Note: the PDK is modified. The flow below ran on ASAP7 with modified .lib files, in which the cells' delays, pin capacitances and power were randomly rescaled. The results are therefore not those of the original ASAP7. The other PDK files (.lef, .gds, wire RC) are unchanged.

==> src/rtl/parking_display_ctrl.sv <==
// Purpose: parking-lot occupancy counter with a six-digit glyph display (free spots / FULL / CLEAR banner).
// Latency: occupied, full and reject update on the sampling edge; hex0..hex5 lag state/occupied by one cycle.
// Backpressure: none; enter pulses at capacity are refused and flagged on reject for one cycle.
module parking_display_ctrl #(
    parameter int CAPACITY    = 3,
    parameter int HOLD_CYCLES = 25_000_000
) (
    input  logic       clk,
    input  logic       reset,
    input  logic       car_enter,
    input  logic       car_exit,
    output logic [4:0] hex0,
    output logic [4:0] hex1,
    output logic [4:0] hex2,
    output logic [4:0] hex3,
    output logic [4:0] hex4,
    output logic [4:0] hex5,
    output logic [6:0] occupied,
    output logic       full,
    output logic       reject
);

    localparam int CW = (HOLD_CYCLES > 2) ? $clog2(HOLD_CYCLES) : 1;
    localparam logic [CW-1:0] CNT_LOAD = CW'(HOLD_CYCLES - 1);
    localparam logic [6:0]    CAP7     = 7'(CAPACITY);

    // Glyph codes understood by the downstream seven-segment encoder.
    localparam logic [4:0] G_A     = 5'd10;
    localparam logic [4:0] G_C     = 5'd12;
    localparam logic [4:0] G_E     = 5'd14;
    localparam logic [4:0] G_F     = 5'd15;
    localparam logic [4:0] G_L     = 5'd21;
    localparam logic [4:0] G_R     = 5'd27;
    localparam logic [4:0] G_U     = 5'd30;
    localparam logic [4:0] G_BLANK = 5'd31;
    localparam logic [4:0] CAP_TENS = 5'(CAPACITY / 10);
    localparam logic [4:0] CAP_ONES = 5'(CAPACITY % 10);

    typedef enum logic [1:0] {IDLE, PARTIAL, FULL, BANNER} state_t;

    state_t          state, state_next;
    logic [CW-1:0]   cnt, cnt_next;
    logic [6:0]      occ_next;
    logic [6:0]      remaining;
    logic            inc, dec, reject_next;
    logic [5:0][4:0] hex_q, hex_next;

    assign full = (occupied == CAP7);
    assign {hex5, hex4, hex3, hex2, hex1, hex0} = hex_q;

    // Next occupancy, next state / banner countdown, reject flag and display glyphs.
    always_comb begin
        inc         = car_enter && !car_exit && (occupied != CAP7);
        dec         = car_exit && !car_enter && (occupied != 7'd0);
        reject_next = car_enter && !car_exit && (occupied == CAP7);
        occ_next    = occupied;
        state_next  = state;
        cnt_next    = cnt;
        remaining   = CAP7 - occupied;
        hex_next    = {G_BLANK, G_BLANK, G_BLANK, G_BLANK,
                       5'(remaining / 7'd10), 5'(remaining % 7'd10)};

        if (inc) begin
            occ_next = occupied + 7'd1;
        end else if (dec) begin
            occ_next = occupied - 7'd1;
        end

        // Transitions are decided on the post-update count; the last car leaving starts the banner.
        if (dec && (occupied == 7'd1)) begin
            state_next = BANNER;
            cnt_next   = CNT_LOAD;
        end else if (occ_next == CAP7) begin
            state_next = FULL;
            cnt_next   = '0;
        end else if (occ_next != 7'd0) begin
            state_next = PARTIAL;
            cnt_next   = '0;
        end else if ((state == BANNER) && (cnt != '0)) begin
            state_next = BANNER;
            cnt_next   = cnt - 1'b1;
        end else begin
            state_next = IDLE;
            cnt_next   = '0;
        end

        case (state)
            FULL:    hex_next = {G_F, G_U, G_L, G_L, 5'd0, 5'd0};
            BANNER:  hex_next = {G_C, G_L, G_E, G_A, G_R, G_BLANK};
            default: ;
        endcase
    end

    // State, counters and registered display; reset wins over any car event.
    always_ff @(posedge clk) begin
        if (reset) begin
            state    <= IDLE;
            occupied <= 7'd0;
            cnt      <= '0;
            reject   <= 1'b0;
            hex_q    <= {G_BLANK, G_BLANK, G_BLANK, G_BLANK, CAP_TENS, CAP_ONES};
        end else begin
            state    <= state_next;
            occupied <= occ_next;
            cnt      <= cnt_next;
            reject   <= reject_next;
            hex_q    <= hex_next;
        end
    end

endmodule

==> config.mk <==
export PLATFORM = asap7
export DESIGN_NAME = parking_display_ctrl
export DESIGN_NICKNAME = d
export VERILOG_FILES = /design/src/rtl/parking_display_ctrl.sv
export SDC_FILE = /design/constraint.sdc
export NUM_CORES = 1
export LEC_CHECK = 0
export BC_NLDM_LIB_FILES = /design/modified/asap7sc7p5t_AO_RVT_FF_nldm_211120.lib /design/modified/asap7sc7p5t_INVBUF_RVT_FF_nldm_220122.lib /design/modified/asap7sc7p5t_OA_RVT_FF_nldm_211120.lib /design/modified/asap7sc7p5t_SIMPLE_RVT_FF_nldm_211120.lib /design/modified/asap7sc7p5t_SEQ_RVT_FF_nldm_220123.lib
export BUFFER_PORTS_ARGS = -buffer_cell BUFx2_ASAP7_75t_R
export CAP_MARGIN = 20
export CORE_MARGIN = 1
export CORE_UTILIZATION = 30
export CORNER = BC
export CTS_BUF_LIST = BUFx2_ASAP7_75t_R BUFx4_ASAP7_75t_R BUFx8_ASAP7_75t_R
export CTS_CLUSTER_SIZE = 16
export DETAILED_ROUTE_END_ITERATION = 10
export GPL_ROUTABILITY_DRIVEN = 0
export PLACE_DENSITY = 0.5
export SLEW_MARGIN = 10
export SYNTH_ARGS = -nofsm -noshare
export SYNTH_HDL_FRONTEND = slang
export SYNTH_SLANG_ARGS = --single-unit
==> constraint.sdc <==
# times in ps, capacitances in fF
create_clock -name clk -period 380 [get_ports clk]
set_input_delay 38 -clock clk [delete_from_list [all_inputs] [get_ports clk]]
set_output_delay 38 -clock clk [all_outputs]
set_load 1 [all_outputs]
==> asap7_excerpts/config.mk <==
# From asap7/config.mk (excerpt)
# A value set with ?= is a default, which the design's own settings replace.
export DONT_USE_CELLS          = *x1p*_ASAP7* *xp*_ASAP7*
export DONT_USE_CELLS          += SDF* ICG*
export PLACE_DENSITY ?= 0.60
export MIN_ROUTING_LAYER       ?= M2
export MIN_CLK_ROUTING_LAYER   ?= M4
export MAX_ROUTING_LAYER       ?= M7
==> asap7_excerpts/tech.lef <==
# From asap7/lef/asap7_tech_1x_201209.lef (excerpt)
LAYER M1
  TYPE ROUTING ;
  DIRECTION VERTICAL ;
  PITCH 0.036 ;
  WIDTH 0.018 ;
END M1
LAYER M2
  TYPE ROUTING ;
  DIRECTION HORIZONTAL ;
  WIDTH 0.018 ;
  PITCH 0.045 0.036 ;
END M2
LAYER M3
  TYPE ROUTING ;
  DIRECTION VERTICAL ;
  PITCH 0.036 ;
  WIDTH 0.018 ;
END M3
LAYER M4
  TYPE ROUTING ;
  DIRECTION HORIZONTAL ;
  PITCH 0.048 ;
  WIDTH 0.024 ;
END M4
LAYER M5
  TYPE ROUTING ;
  DIRECTION VERTICAL ;
  PITCH 0.048 ;
  WIDTH 0.024 ;
END M5
LAYER M6
  TYPE ROUTING ;
  DIRECTION HORIZONTAL ;
  PITCH 0.064 ;
  WIDTH 0.032 ;
END M6
LAYER M7
  TYPE ROUTING ;
  DIRECTION VERTICAL ;
  PITCH 0.064 ;
  WIDTH 0.032 ;
  TYPE ROUTING ;
  DIRECTION VERTICAL ;
END M7
# From asap7/lef/asap7sc7p5t_28_R_1x_220121a.lef (excerpt)
SITE asap7sc7p5t
  CLASS CORE ;
  SIZE 0.054 BY 0.270 ;
END asap7sc7p5t
==> asap7_excerpts/setRC.tcl <==
# From asap7/setRC.tcl (excerpt)
# Resistance in kohm and capacitance in fF, per um of wire. Final timing uses extracted values instead.
set_layer_rc -layer M2 -resistance 4.62311E-02 -capacitance 1.84542E-01
set_layer_rc -layer M3 -resistance 3.63251E-02 -capacitance 1.53955E-01
set_layer_rc -layer M4 -resistance 2.03083E-02 -capacitance 1.89434E-01
set_layer_rc -layer M5 -resistance 1.93005E-02 -capacitance 1.71593E-01
set_layer_rc -layer M6 -resistance 1.18619E-02 -capacitance 1.76146E-01
set_layer_rc -layer M7 -resistance 1.25311E-02 -capacitance 1.47030E-01
set_wire_rc -signal -resistance 3.23151E-02 -capacitance 1.73323E-01
set_wire_rc -clock -resistance 5.13971E-02 -capacitance 1.44549E-01
==> asap7_excerpts/modified/cells.lib <==
/* modified .lib (not the original values) */
/* An excerpt, not the whole library; the values are the modified ones that the flow read. Cells:
   for some kinds of gate, the type with the most instances after synthesis (run 1). It also covers
   part of the worst setup path after synthesis (run 1). Delay tables are given for some arcs of
   that path, cut to the rows and columns near its slews and loads. Where several tables fit an
   arc's edges, the slowest sets its delay; tables that set no delay on this path are left out.
   Further tables are examples, with their first few index points only. All files have the units and
   conditions of the first. Other cells, attributes and tables are omitted. */
/* /design/modified/asap7sc7p5t_AO_RVT_FF_nldm_211120.lib (modified) */
library (asap7sc7p5t_AO_RVT_FF_nldm_211120) {
  delay_model : table_lookup;
  capacitive_load_unit (1,ff);
  leakage_power_unit : "1pW";
  time_unit : "1ps";
  voltage_unit : "1V";
  nom_voltage : 0.77;
  lu_table_template (delay_template_7x7_x1) {
    variable_1 : input_net_transition;
    variable_2 : total_output_net_capacitance;
  }
  cell (AO21x1_ASAP7_75t_R) {
    area : 0.08748;
    leakage_power () {
      value : 83.6554;
    }
    pin (Y) {
      direction : output;
      function : "(A1 * A2) + (B)";
    }
    pin (A1) {
      direction : input;
      capacitance : 0.874211;
      rise_capacitance : 0.874211;
      fall_capacitance : 0.862352;
    }
    pin (A2) {
      direction : input;
      capacitance : 0.894184;
      rise_capacitance : 0.894184;
      fall_capacitance : 0.893941;
    }
    pin (B) {
      direction : input;
      capacitance : 0.894593;
      rise_capacitance : 0.883813;
      fall_capacitance : 0.894593;
    }
  }
  cell (AO32x2_ASAP7_75t_R) {
    area : 0.13122;
    pin (Y) {
      direction : output;
      function : "(A1 * A2 * A3) + (B1 * B2)";
      timing () {
        related_pin : "A1";
        timing_sense : positive_unate;
        timing_type : combinational;
        when : "(A2 * A3 * !B1 * !B2)";
        cell_rise (delay_template_7x7_x1) {
          index_1 ("10, 20");
          index_2 ("1.44, 2.88, 5.76");
          values ( \
            "30.52, 34.5593, 41.2569", \
            "34.5569, 38.5827, 45.2642" \
          );
        }
      }
    }
    pin (A1) {
      direction : input;
      capacitance : 0.79231;
      rise_capacitance : 0.785813;
      fall_capacitance : 0.79231;
    }
    pin (A2) {
      direction : input;
      capacitance : 0.662057;
      rise_capacitance : 0.662057;
      fall_capacitance : 0.657795;
    }
    pin (A3) {
      direction : input;
      capacitance : 0.729273;
      rise_capacitance : 0.729273;
      fall_capacitance : 0.724169;
    }
    pin (B1) {
      direction : input;
      capacitance : 0.687176;
      rise_capacitance : 0.687176;
      fall_capacitance : 0.686953;
    }
    pin (B2) {
      direction : input;
      capacitance : 0.62552;
      rise_capacitance : 0.62552;
      fall_capacitance : 0.61879;
    }
  }
}
/* /design/modified/asap7sc7p5t_INVBUF_RVT_FF_nldm_220122.lib (modified) */
library (asap7sc7p5t_INVBUF_RVT_FF_nldm_211120) {
  lu_table_template (delay_template_7x7_x1) {
    variable_1 : input_net_transition;
    variable_2 : total_output_net_capacitance;
  }
  power_lut_template (power_template_7x7_x1) {
    variable_1 : input_transition_time;
    variable_2 : total_output_net_capacitance;
  }
  cell (BUFx2_ASAP7_75t_R) {
    area : 0.0729;
    leakage_power () {
      value : 75.6714;
    }
    pin (Y) {
      direction : output;
      function : "A";
      internal_power () {
        related_pin : "A";
        rise_power (power_template_7x7_x1) {
          index_1 ("5, 10, 20");
          index_2 ("1.44, 2.88");
          values ( \
            "0.317683, 0.33218", \
            "0.308174, 0.320798", \
            "0.3001, 0.30892" \
          );
        }
      }
    }
    pin (A) {
      direction : input;
      capacitance : 0.744384;
      rise_capacitance : 0.744384;
      fall_capacitance : 0.743951;
    }
  }
  cell (BUFx6f_ASAP7_75t_R) {
    area : 0.1458;
    pin (Y) {
      direction : output;
      function : "A";
      timing () {
        related_pin : "A";
        timing_sense : positive_unate;
        timing_type : combinational;
        cell_fall (delay_template_7x7_x1) {
          index_1 ("5, 10, 20, 40");
          index_2 ("2.88, 5.76, 11.52, 23.04");
          values ( \
            "15.1607, 17.2809, 20.8438, 27.1643", \
            "17.3746, 19.4793, 23.0685, 29.3762", \
            "21.3728, 23.5101, 27.0335, 33.3377", \
            "27.1111, 29.367, 33.0538, 39.494" \
          );
        }
      }
    }
    pin (A) {
      direction : input;
      capacitance : 1.71978;
      rise_capacitance : 1.71978;
      fall_capacitance : 1.71521;
    }
  }
  cell (INVx1_ASAP7_75t_R) {
    area : 0.04374;
    leakage_power () {
      value : 29.6807;
    }
    pin (Y) {
      direction : output;
      function : "!A";
      timing () {
        related_pin : "A";
        timing_sense : negative_unate;
        timing_type : combinational;
        cell_rise (delay_template_7x7_x1) {
          index_1 ("5, 10, 20");
          index_2 ("0.72, 1.44, 2.88");
          values ( \
            "7.56765, 10.4451, 16.0797", \
            "9.72121, 12.8954, 18.5047", \
            "12.7689, 16.9853, 23.6292" \
          );
        }
      }
    }
    pin (A) {
      direction : input;
      capacitance : 0.970877;
      rise_capacitance : 0.970823;
      fall_capacitance : 0.970877;
    }
  }
}
/* /design/modified/asap7sc7p5t_OA_RVT_FF_nldm_211120.lib (modified) */
library (asap7sc7p5t_OA_RVT_FF_nldm_211120) {
  lu_table_template (delay_template_7x7_x1) {
    variable_1 : input_net_transition;
    variable_2 : total_output_net_capacitance;
  }
  cell (OA21x2_ASAP7_75t_R) {
    area : 0.10206;
    leakage_power () {
      value : 153.911;
    }
    pin (Y) {
      direction : output;
      function : "(A1 * B) + (A2 * B)";
    }
    pin (A1) {
      direction : input;
      capacitance : 0.729661;
      rise_capacitance : 0.719942;
      fall_capacitance : 0.729661;
    }
    pin (A2) {
      direction : input;
      capacitance : 0.765218;
      rise_capacitance : 0.765218;
      fall_capacitance : 0.765137;
    }
    pin (B) {
      direction : input;
      capacitance : 0.750859;
      rise_capacitance : 0.750859;
      fall_capacitance : 0.742517;
    }
  }
  cell (OAI22x1_ASAP7_75t_R) {
    area : 0.1458;
    pin (Y) {
      direction : output;
      function : "(!A1 * !A2) + (!B1 * !B2)";
      timing () {
        related_pin : "A2";
        timing_sense : negative_unate;
        timing_type : combinational;
        when : "(!A1 * B1 * !B2)";
        cell_rise (delay_template_7x7_x1) {
          index_1 ("20, 40, 80");
          index_2 ("0.72, 1.44, 2.88");
          values ( \
            "16.0953, 19.7725, 25.8328", \
            "20.6669, 25.4365, 33.279", \
            "27.2471, 33.32, 43.4229" \
          );
        }
      }
    }
    pin (A1) {
      direction : input;
      capacitance : 1.41322;
      rise_capacitance : 1.39392;
      fall_capacitance : 1.41322;
    }
    pin (A2) {
      direction : input;
      capacitance : 1.57552;
      rise_capacitance : 1.57552;
      fall_capacitance : 1.57439;
    }
    pin (B1) {
      direction : input;
      capacitance : 1.30318;
      rise_capacitance : 1.30155;
      fall_capacitance : 1.30318;
    }
    pin (B2) {
      direction : input;
      capacitance : 1.47413;
      rise_capacitance : 1.47413;
      fall_capacitance : 1.45472;
    }
  }
}
/* /design/modified/asap7sc7p5t_SIMPLE_RVT_FF_nldm_211120.lib (modified) */
library (asap7sc7p5t_SIMPLE_RVT_FF_nldm_250407) {
  lu_table_template (delay_template_7x7) {
    variable_1 : input_net_transition;
    variable_2 : total_output_net_capacitance;
  }
  power_lut_template (power_template_7x7) {
    variable_1 : input_transition_time;
    variable_2 : total_output_net_capacitance;
  }
  cell (AND2x2_ASAP7_75t_R) {
    area : 0.08748;
    cell_leakage_power : 140.74;
    leakage_power () {
      value : 140.74;
    }
    pin (Y) {
      direction : output;
      function : "(A * B)";
    }
    pin (A) {
      direction : input;
      capacitance : 0.678632;
      rise_capacitance : 0.678632;
      fall_capacitance : 0.665083;
    }
    pin (B) {
      direction : input;
      capacitance : 0.692413;
      rise_capacitance : 0.691367;
      fall_capacitance : 0.692413;
    }
  }
  cell (AND4x2_ASAP7_75t_R) {
    area : 0.11664;
    pin (Y) {
      direction : output;
      function : "(A * B * C * D)";
      timing () {
        related_pin : "C";
        timing_sense : positive_unate;
        timing_type : combinational;
        cell_rise (delay_template_7x7) {
          index_1 ("10, 20");
          index_2 ("2.88, 5.76, 11.52");
          values ( \
            "27.3318, 32.1771, 40.3486", \
            "28.6479, 33.4898, 41.6625" \
          );
        }
      }
    }
    pin (A) {
      direction : input;
      capacitance : 0.788218;
      rise_capacitance : 0.786922;
      fall_capacitance : 0.788218;
    }
    pin (B) {
      direction : input;
      capacitance : 0.73637;
      rise_capacitance : 0.73637;
      fall_capacitance : 0.723259;
    }
    pin (C) {
      direction : input;
      capacitance : 0.73364;
      rise_capacitance : 0.73364;
      fall_capacitance : 0.720104;
    }
    pin (D) {
      direction : input;
      capacitance : 0.754918;
      rise_capacitance : 0.754918;
      fall_capacitance : 0.740245;
    }
  }
  cell (MAJx2_ASAP7_75t_R) {
    area : 0.13122;
    cell_leakage_power : 142.974;
    leakage_power () {
      value : 142.974;
    }
    pin (Y) {
      direction : output;
      function : "(A * B) + (A * C) + (B * C)";
      timing () {
        related_pin : "A";
        timing_sense : positive_unate;
        timing_type : combinational;
        cell_rise (delay_template_7x7) {
          index_1 ("5, 10, 20");
          index_2 ("1.44, 2.88");
          values ( \
            "19.5926, 22.6238", \
            "21.2954, 24.322", \
            "24.6638, 27.6814" \
          );
        }
      }
    }
    pin (A) {
      direction : input;
      capacitance : 0.871317;
      rise_capacitance : 0.871317;
      fall_capacitance : 0.870914;
    }
    pin (B) {
      direction : input;
      capacitance : 1.65092;
      rise_capacitance : 1.63634;
      fall_capacitance : 1.65092;
    }
    pin (C) {
      direction : input;
      capacitance : 1.42172;
      rise_capacitance : 1.41835;
      fall_capacitance : 1.42172;
    }
  }
  cell (NAND2x1_ASAP7_75t_R) {
    area : 0.08748;
    cell_leakage_power : 61.3392;
    leakage_power () {
      value : 61.3392;
    }
    pin (Y) {
      direction : output;
      function : "(!A) + (!B)";
      timing () {
        related_pin : "A";
        timing_sense : negative_unate;
        timing_type : combinational;
        cell_rise (delay_template_7x7) {
          index_1 ("5, 10, 20");
          index_2 ("0.72, 1.44");
          values ( \
            "7.52229, 9.46448", \
            "9.11216, 11.066", \
            "11.9255, 14.2502" \
          );
        }
      }
    }
    pin (A) {
      direction : input;
      capacitance : 1.57531;
      rise_capacitance : 1.57531;
      fall_capacitance : 1.52615;
    }
    pin (B) {
      direction : input;
      capacitance : 1.5776;
      rise_capacitance : 1.57525;
      fall_capacitance : 1.5776;
    }
  }
  cell (NOR2x1_ASAP7_75t_R) {
    area : 0.08748;
    cell_leakage_power : 75.2316;
    leakage_power () {
      value : 75.2316;
    }
    pin (Y) {
      direction : output;
      function : "(!A * !B)";
      timing () {
        related_pin : "A";
        timing_sense : negative_unate;
        timing_type : combinational;
        cell_rise (delay_template_7x7) {
          index_1 ("5, 10, 20");
          index_2 ("0.72, 1.44");
          values ( \
            "11.0517, 14.1287", \
            "13.0369, 16.2121", \
            "15.5943, 19.3801" \
          );
        }
      }
    }
    pin (A) {
      direction : input;
      capacitance : 1.29643;
      rise_capacitance : 1.25277;
      fall_capacitance : 1.29643;
    }
    pin (B) {
      direction : input;
      capacitance : 1.31399;
      rise_capacitance : 1.31399;
      fall_capacitance : 1.31165;
    }
  }
  cell (OR2x2_ASAP7_75t_R) {
    area : 0.08748;
    cell_leakage_power : 132.431;
    leakage_power () {
      value : 132.431;
    }
    pin (Y) {
      direction : output;
      function : "(A) + (B)";
    }
    pin (A) {
      direction : input;
      capacitance : 0.591343;
      rise_capacitance : 0.578356;
      fall_capacitance : 0.591343;
    }
    pin (B) {
      direction : input;
      capacitance : 0.589203;
      rise_capacitance : 0.589203;
      fall_capacitance : 0.588615;
    }
  }
  cell (OR5x2_ASAP7_75t_R) {
    area : 0.13122;
    pin (Y) {
      direction : output;
      function : "(A) + (B) + (C) + (D) + (E)";
      timing () {
        related_pin : "E";
        timing_sense : positive_unate;
        timing_type : combinational;
        cell_fall (delay_template_7x7) {
          index_1 ("5, 10, 20, 40");
          index_2 ("1.44, 2.88, 5.76");
          values ( \
            "44.5709, 48.6913, 55.2739", \
            "45.5733, 49.6937, 56.2711", \
            "47.229, 51.3472, 57.9315", \
            "50.0493, 54.1581, 60.7443" \
          );
        }
      }
    }
    pin (A) {
      direction : input;
      capacitance : 0.584281;
      rise_capacitance : 0.584281;
      fall_capacitance : 0.582735;
    }
    pin (B) {
      direction : input;
      capacitance : 0.538219;
      rise_capacitance : 0.526511;
      fall_capacitance : 0.538219;
    }
    pin (C) {
      direction : input;
      capacitance : 0.536171;
      rise_capacitance : 0.523751;
      fall_capacitance : 0.536171;
    }
    pin (D) {
      direction : input;
      capacitance : 0.536043;
      rise_capacitance : 0.522852;
      fall_capacitance : 0.536043;
    }
    pin (E) {
      direction : input;
      capacitance : 0.579275;
      rise_capacitance : 0.565326;
      fall_capacitance : 0.579275;
    }
  }
  cell (TIEHIx1_ASAP7_75t_R) {
    area : 0.04374;
    cell_leakage_power : 1.06376;
    leakage_power () {
      value : 1.06376;
    }
    pin (H) {
      direction : output;
      function : "1";
    }
  }
  cell (XNOR2x2_ASAP7_75t_R) {
    area : 0.16038;
    cell_leakage_power : 231.548;
    leakage_power () {
      value : 231.548;
    }
    pin (Y) {
      direction : output;
      function : "(A * B) + (!A * !B)";
      timing () {
        related_pin : "A";
        timing_sense : non_unate;
        timing_type : combinational;
        cell_rise (delay_template_7x7) {
          index_1 ("5, 10");
          index_2 ("1.44, 2.88");
          values ( \
            "35.0427, 38.8746", \
            "36.9953, 40.8363" \
          );
        }
      }
      internal_power () {
        related_pin : "B";
        rise_power (power_template_7x7) {
          index_1 ("5, 10, 20");
          index_2 ("1.44, 2.88, 5.76");
          values ( \
            "2.19095, 2.22553, 2.25487", \
            "2.17002, 2.20253, 2.23367", \
            "2.15734, 2.19049, 2.22192" \
          );
        }
      }
    }
    pin (A) {
      direction : input;
      capacitance : 1.28787;
      rise_capacitance : 1.28024;
      fall_capacitance : 1.28787;
    }
    pin (B) {
      direction : input;
      capacitance : 1.20706;
      rise_capacitance : 1.20706;
      fall_capacitance : 1.09268;
    }
  }
}
/* /design/modified/asap7sc7p5t_SEQ_RVT_FF_nldm_220123.lib (modified) */
library (asap7sc7p5t_SEQ_RVT_FF_nldm_220123) {
  lu_table_template (delay_template_7x7) {
    variable_1 : input_net_transition;
    variable_2 : total_output_net_capacitance;
  }
  power_lut_template (passive_power_template_7x1) {
    variable_1 : input_transition_time;
  }
  cell (DFFHQNx1_ASAP7_75t_R) {
    area : 0.2916;
    leakage_power () {
      value : 138.642;
    }
    pin (QN) {
      direction : output;
      function : "IQN";
      timing () {
        related_pin : "CLK";
        timing_sense : non_unate;
        timing_type : rising_edge;
        cell_fall (delay_template_7x7) {
          index_1 ("5, 10");
          index_2 ("0.72, 1.44, 2.88");
          values ( \
            "40.5985, 45.0941, 52.3725", \
            "42.52, 47.0195, 54.2997" \
          );
        }
      }
    }
    pin (CLK) {
      direction : input;
      capacitance : 0.579431;
      rise_capacitance : 0.574368;
      fall_capacitance : 0.579431;
      internal_power () {
        when : "(!D * !QN)";
        fall_power (passive_power_template_7x1) {
          index_1 ("5, 10");
          values ( \
            "1.02191, 1.01366" \
          );
        }
      }
    }
    pin (D) {
      direction : input;
      capacitance : 0.689698;
      rise_capacitance : 0.689698;
      fall_capacitance : 0.687374;
    }
    ff (IQN,IQNN) {
      clocked_on : "CLK";
      next_state : "!D";
    }
  }
}
# results with the modified .lib
======== Cells and area after synthesis (run 1), for the excerpt's cell types ========
instances and area
  cell type         count  total area (sq um)
  DFFHQNx1          48     13.997
  BUFx2             35     2.552
  INVx1             31     1.356
  XNOR2x2           24     3.849
  AND2x2            21     1.837
  OA21x2            16     1.633
  NOR2x1            15     1.312
  AO21x1            14     1.225
  NAND2x1           11     0.962
  AO32x2            10     1.312
  OR2x2             9      0.787
  BUFx6f            4      0.583
  OAI22x1           3      0.437
  MAJx2             2      0.262
  OR5x2             1      0.131
  AND4x2            1      0.117
  TIEHIx1           1      0.044
  other types (27)  105    12.320
  all cells         351    44.717

======== Cell delays on the worst setup path before layout (run 1) ========
Ideal clock, no wire load.
start of the path
  path kind ............................... flip-flop to flip-flop
  clock arrival at the launching flip-flop .. 0.0 ps
arc by arc
  cell type  arc      transitions  input transition (ps)  load capacitance (fF)  cell delay (ps)  arrival at the output (ps)
  DFFHQNx1   CLK->QN  rise->fall   0.0                    1.72                   44.6             44.6
  BUFx6f     A->Y     fall->fall   23.6                   9.16                   26.7             71.2
  OR2x2      B->Y     fall->fall   15.1                   1.72                   22.7             93.9
  BUFx6f     A->Y     fall->fall   10.1                   5.47                   19.3             113.2
  OR5x2      E->Y     fall->fall   10.5                   4.17                   52.7             165.9
  OAI22x1    A2->Y    fall->rise   25.0                   0.90                   18.2             184.1
  AO21x2     A2->Y    rise->rise   25.8                   2.26                   30.4             214.6
  AND4x2     C->Y     rise->rise   16.2                   7.94                   36.1             250.6
  BUFx6f     A->Y     rise->rise   29.3                   7.86                   25.6             276.3
  AO32x2     A1->Y    rise->rise   15.4                   0.69                   30.6             306.9
at the end point
  arrival ................................. 306.9 ps
  data required time ...................... 361.7 ps
  path slack .............................. 54.8 ps

# results with the modified .lib
==> results of run 1 <==
sequential cells by signal (all words and copies together) (netlist names):
register and count:
hex2 2, cnt 25, reject 1, state 2
occupied 7, hex1 5, hex5 1, hex0 5
critical path, cell delays in order (launching register included):
cell and delay [ps]:
DFFHQNx1 74, AND5x2 38, OR4x1 38, OA22x2 34, XNOR2x1 32, AND4x2 65, AO32x2 49
cells by family after synthesis:
logic type | synth area share
AND/OR/NAND/NOR | 0.241
XOR/XNOR | 0.0972
adder cells (fa/ha/maj) | 0.00587
other | 0.000978
AO/OA/AOI/OAI | 0.233
buffers and inverters | 0.109
flip-flops | 0.313
layer usage:
layer	track usage	vias up	wire, um
M1	-	1262	-
M2	0.127	1685	376
M3	0.0944	140	384
M4	0.0176	23	71
M5	0.0151	0	23
M6	0	0	0
M7	0	-	0
cell usage after synthesis (all sizes together) (2+ instances only):
master / number
AO211: 2
OR2: 9
OR4: 3
AO21: 15
XOR2: 2
BUF: 43
OAI22: 3
OA21: 16
DFFHQN: 48
OAI21: 3
AND2: 21
OA31: 2
AND5: 6
AO221: 4
INV: 31
AO32: 18
XNOR2: 25
OR3: 10
NAND2: 11
OA211: 6
AOI22: 2
NOR2: 15
AND4: 17
AND3: 20
AOI21: 8
MAJ: 2
power by group:
group	leakage, nW	total, mW	switching, mW	internal (mW)
sequential	7.09	0.296	0.00785	0.288
clock	0.546	0.137	0.0684	0.0682
combinational	32.5	0.228	0.0988	0.129
total	40.1	0.660	0.175	0.485
metrics by stage:
| stage | total power, mW | hold WS [ps] | util |
|---|---|---|---|
| after detailed placement | 0.534 | 56.6 | 0.334 |
| after floorplan | 0.516 | 48.3 | - |
| after global placement | 0.534 | 56.8 | 0.334 |
| final | 0.660 | 13.9 | 0.340 |
| after CTS | 0.664 | 12.2 | 0.340 |
| after global routing | 0.677 | 13.1 | 0.340 |
final cells by class:
class,count,area [um^2],share of cell area
Multi-Input combinational cell,228,25.8,0.526
Sequential cell,48,14.0,0.285
Timing Repair Buffer,54,4.30,0.0876
Tap cell,88,2.57,0.0523
Inverter,31,1.36,0.0276
Clock buffer,7,0.758,0.0154
Tie cell,5,0.219,0.00446
Clock inverter,1,0.0729,0.00149
path summary, 6_finish.rpt:
path | startpoint | endpoint | cells after the start
hold / removal | car_enter | reject | 3
setup reg to reg | occupied[4] | cnt[14] | 6
setup / recovery | occupied[4] | cnt[14] | 6
hold reg to reg | state[1] | hex5[4] | 1
==> impl_metrics.csv, run 1 <==
group,metric,value,unit
clocking,tritoncts,"done",
clocking,cts.clk_slew.worst_paths,27,ps
floorplan,die_x,14.2,um
layout,stdcell_count,462,
logic_synthesis,seq_area_frac_synth,0.313,
layout,nets,377,
logic_synthesis,async_flop_share,0,
sta,drv_slew,0,
logic_synthesis,synth_cell_type_count,44,
sta,worst_slew_pin_slew,116,ps
clocking,ctsHoldBuffers,0,
pwr,peakVddDrop,3.01,mV
worst_setup_path,cp_data_required_time,427,ps
floorplan,core_area,144,um^2
place,postPlaceCellArea,48.2,um^2
clocking,clockBufferDepth,2,
floorplan,fp.dieH,14.2,um
logic_synthesis,synth_area_leaders,"DFFHQNx1 (31%), XNOR2x2 (8.6%), BUFx2 (5.7%)",
clocking,numCtsBuffers,5,
place,io_buffers,37,
clocking,clock_sinks,48,
logic_synthesis,synthesis.area,44.7,um^2
floorplan,rows,44,
routing,drt_first_pass_iters,4,
sta,max-slew-margin-rel,0.637,
routing,vias,3110,
status,status,"complete, no violations",
layout,mostFrequentLayoutCells,"DFFHQNx1 (48), BUFx2 (38), INVx1 (31), XNOR2x2 (24), AND2x2 (21)",
layout,fillers,686,
sta,rsz0062_at_grt,"no",
logic_synthesis,synth_top_area_share,0.313,
worst_hold_path,hp-class,"input pin to flop",
logic_synthesis,yosys_warnings,1,
sta,setup_viol,0,
layout,fin_area,49.1,um^2
logic_synthesis,synth_top_area_cell,"DFFHQNx1",
place,dp.cells,454,
layout,drive_gt1_frac,0.439,
routing,routedWlPerCell,1.85,um
worst_setup_path,r2r_slack,28,ps
logic_synthesis,synth_cells,351,
global_route,grt-ovfl-total,0,
routing,finalWirelength,855,um
clocking,cts_max_level,2,
pwr,p_per_area,13400,nW/um^2
sta,hold_viol_final,0,
global_route,gr-usage-all-layers,0.0520,
logic_synthesis,synth-main-ff-cell,"DFFHQNx1",
worst_setup_path,crit_fanout,26,
worst_setup_path,crit_type,"flop to flop",
sta,fin_crit,352,ps
sta,fin_crit_sh,0.927,
layout,syn2layout_area_growth,9.75,%
worst_setup_path,arrival,399,ps
worst_setup_path,critPathLaunchType,"flop",
place,hpwl,618,um
global_route,grt_max_degree,27,
sta,clock_skew,4.27,ps
clocking,cts_resized,0,
place,dp_slack,33.5,ps
clocking,cts_setup_buffers,0,
global_route,grt_pass1_vias,2782,
routing,drc_errors,0,
worst_setup_path,end_kind,"flop",
logic_synthesis,synth_seq_cells,48,
floorplan,fp.dieArea,202,um^2
global_route,grt_pass1_wl,1350,um
clocking,clock_latency,60,ps
floorplan,io_pins,43,
pwr,p_leak,40.1,nW
sta,worst_slack,27.7,ps
routing,ant_nets,0,
flow_run,maxCapViolCount,0,
logic_synthesis,synth_area_per_cell,0.127,um^2
clocking,root_buffer,"BUFx4",
sta,fmax,2.84,GHz
floorplan,initial_core_util,0.310,
sta,fin_tns_setup,0,ps
layout,n_antenna_cell,0,
routing,viasPerCell,6.73,
layout,layout_commonest_cell,"DFFHQNx1",
routing,drt-initial-drc-count,114,
Note: power is estimated with default switching activity, not from simulation.
==> run 2, diff against run 1 <==
PLACE_DENSITY = unset   (was 0.5)
# results with the modified .lib
==> impl_metrics.csv, run 2 (synthesized netlist as in run 1, its figures left out) <==
group,metric,value,unit
global_route,grt_max_degree,27,
worst_setup_path,crit_type,"flop to flop",
global_route,grtUsagem3,0.0918,
layout,layout_commonest_cell,"DFFHQNx1",
global_route,grtUsagem2,0.119,
global_route,grt-ovfl-total,0,
clocking,cts_setup_buffers,0,
worst_setup_path,end_kind,"flop",
layout,largest-register,"cnt",
clocking,clock_sinks,48,
worst_setup_path,slowest_stage,"DFFHQNx1",
routing,drt_first_pass_iters,4,
pwr,p_per_area,13500,nW/um^2
layout,fillers,678,
clocking,clock_latency,61,ps
layout,largest_reg_flops,25,
place,dp_slack,34.7,ps
place,hpwl,588,um
layout,stdcell_count,461,
worst_setup_path,arrival,404,ps
floorplan,die_x,14.2,um
clocking,cts.clk_slew.worst_paths,30,ps
worst_setup_path,critPathLaunchType,"flop",
sta,rsz0062_at_grt,"no",
sta,fin_tns_setup,0,ps
floorplan,fp.dieArea,202,um^2
clocking,tritoncts,"done",
place,io_buffers,37,
layout,reg_top3,"cnt (25), occupied (7)",
clocking,cts_resized,0,
sta,whs,11.1,ps
sta,setup_viol,0,
sta,hold_viol_final,0,
layout,n_antenna_cell,0,
routing,routedWlPerCell,1.76,um
place,dp.cells,453,
worst_setup_path,crit_path_max_incr_delay,77,ps
floorplan,io_pins,43,
routing,routed-wl-m4,68,um
layout,drive_gt1_frac,0.437,
worst_setup_path,crit_buf_inv,0,
layout,mostFrequentLayoutCells,"DFFHQNx1 (48), BUFx2 (37), INVx1 (31), XNOR2x2 (24), AND2x2 (21)",
worst_setup_path,crit_fanout,26,
sta,max-slew-margin-rel,0.717,
routing,vias,3092,
worst_setup_path,cp_data_required_time,428,ps
global_route,grt_pass1_vias,2840,
routing,drc_errors,0,
sta,fmax,2.81,GHz
routing,wl_m3,375,um
routing,ant_nets,0,
clocking,ctsHoldBuffers,0,
clocking,clockBufferDepth,2,
layout,multi_input_area,25.8,um^2
floorplan,core_area,144,um^2
status,status,"complete, no violations",
global_route,m4_usage,0.0154,
flow_run,maxCapViolCount,0,
global_route,top_usage_layer,"M2",
clocking,cts_max_level,2,
pwr,p_leak,40.0,nW
worst_setup_path,crit_chain,"OR2x2 > OR5x2 > OAI22x1 > AO21x2 > AND4x2 > AO32x2",
sta,worst_slack,23.9,ps
worst_setup_path,cpLargestDelayFamily,"simple AND/OR/NAND/NOR gates",
floorplan,rows,44,
sta,drv_slew,0,
clocking,numCtsBuffers,5,
layout,syn2layout_area_growth,9.42,%
routing,drt-initial-drc-count,88,
layout,final-seq-area,14.0,um^2
sta,fin_crit_sh,0.937,
global_route,grt_pass1_wl,1310,um
sta,fin_crit,356,ps
pwr,peakVddDrop,2.84,mV
sta,clock_skew,4.89,ps
routing,viasPerCell,6.71,
floorplan,fp.dieH,14.2,um
sta,worst_slew_pin_slew,90.4,ps
worst_hold_path,hp-class,"input pin to flop",
clocking,root_buffer,"BUFx4",
global_route,gr-usage-all-layers,0.0496,
layout,nets,376,
routing,routedLengthm2,347,um
floorplan,initial_core_util,0.310,
routing,finalWirelength,813,um
[run 2: area by class of cell]
cell class | count | area share
Inverter | 31 | 0.0277
Clock buffer | 6 | 0.0140
Tie cell | 5 | 0.00447
Timing Repair Buffer | 53 | 0.0849
Clock inverter | 2 | 0.00298
Tap cell | 88 | 0.0524
Sequential cell | 48 | 0.286
Multi-Input combinational cell | 228 | 0.527
[run 2: worst reg2reg max path: cells and delay by family, from the launching register on]
family	cells	stage delay [ps]
simple gates	3	155
compound gates	3	111
flops	1	77
[run 2: per-layer routing]
layer  share of wire  vias to the layer above
M7                 0                        -
M6                 0                        0
M5             0.027                        0
M4             0.084                       18
M3              0.46                      133
M2              0.43                     1681
M1                 -                     1260
[run 2: worst paths after layout]
check | startpoint | endpoint | slack [ps] | depth (start not counted)
worst min register to register | state[1] | hex5[4] | 55 | 1
worst max register to register | occupied[3] | cnt[21] | 24 | 6
worst max-delay path | occupied[3] | cnt[21] | 24 | 6
worst min-delay path | reset | state[0] | 11 | 2
[run 2: report_power, final]
| part | switching [mW] | internal (mW) |
|---|---|---|
| Clock | 0.0722 | 0.0653 |
| Sequential | 0.0102 | 0.288 |
| Combinational | 0.0955 | 0.128 |
| Total | 0.178 | 0.481 |
[run 2: stage by stage]
| stage | util | area [um^2] | total power, mW |
|---|---|---|---|
| 3_3_place_gp | 0.333 | 48.1 | 0.531 |
| 6_report | 0.339 | 48.9 | 0.659 |
| 3_5_place_dp | 0.333 | 48.1 | 0.532 |
| 5_1_grt | 0.339 | 48.9 | 0.673 |
| 2_1_floorplan | - | 44.9 | 0.516 |
| 4_1_cts | 0.339 | 48.9 | 0.661 |
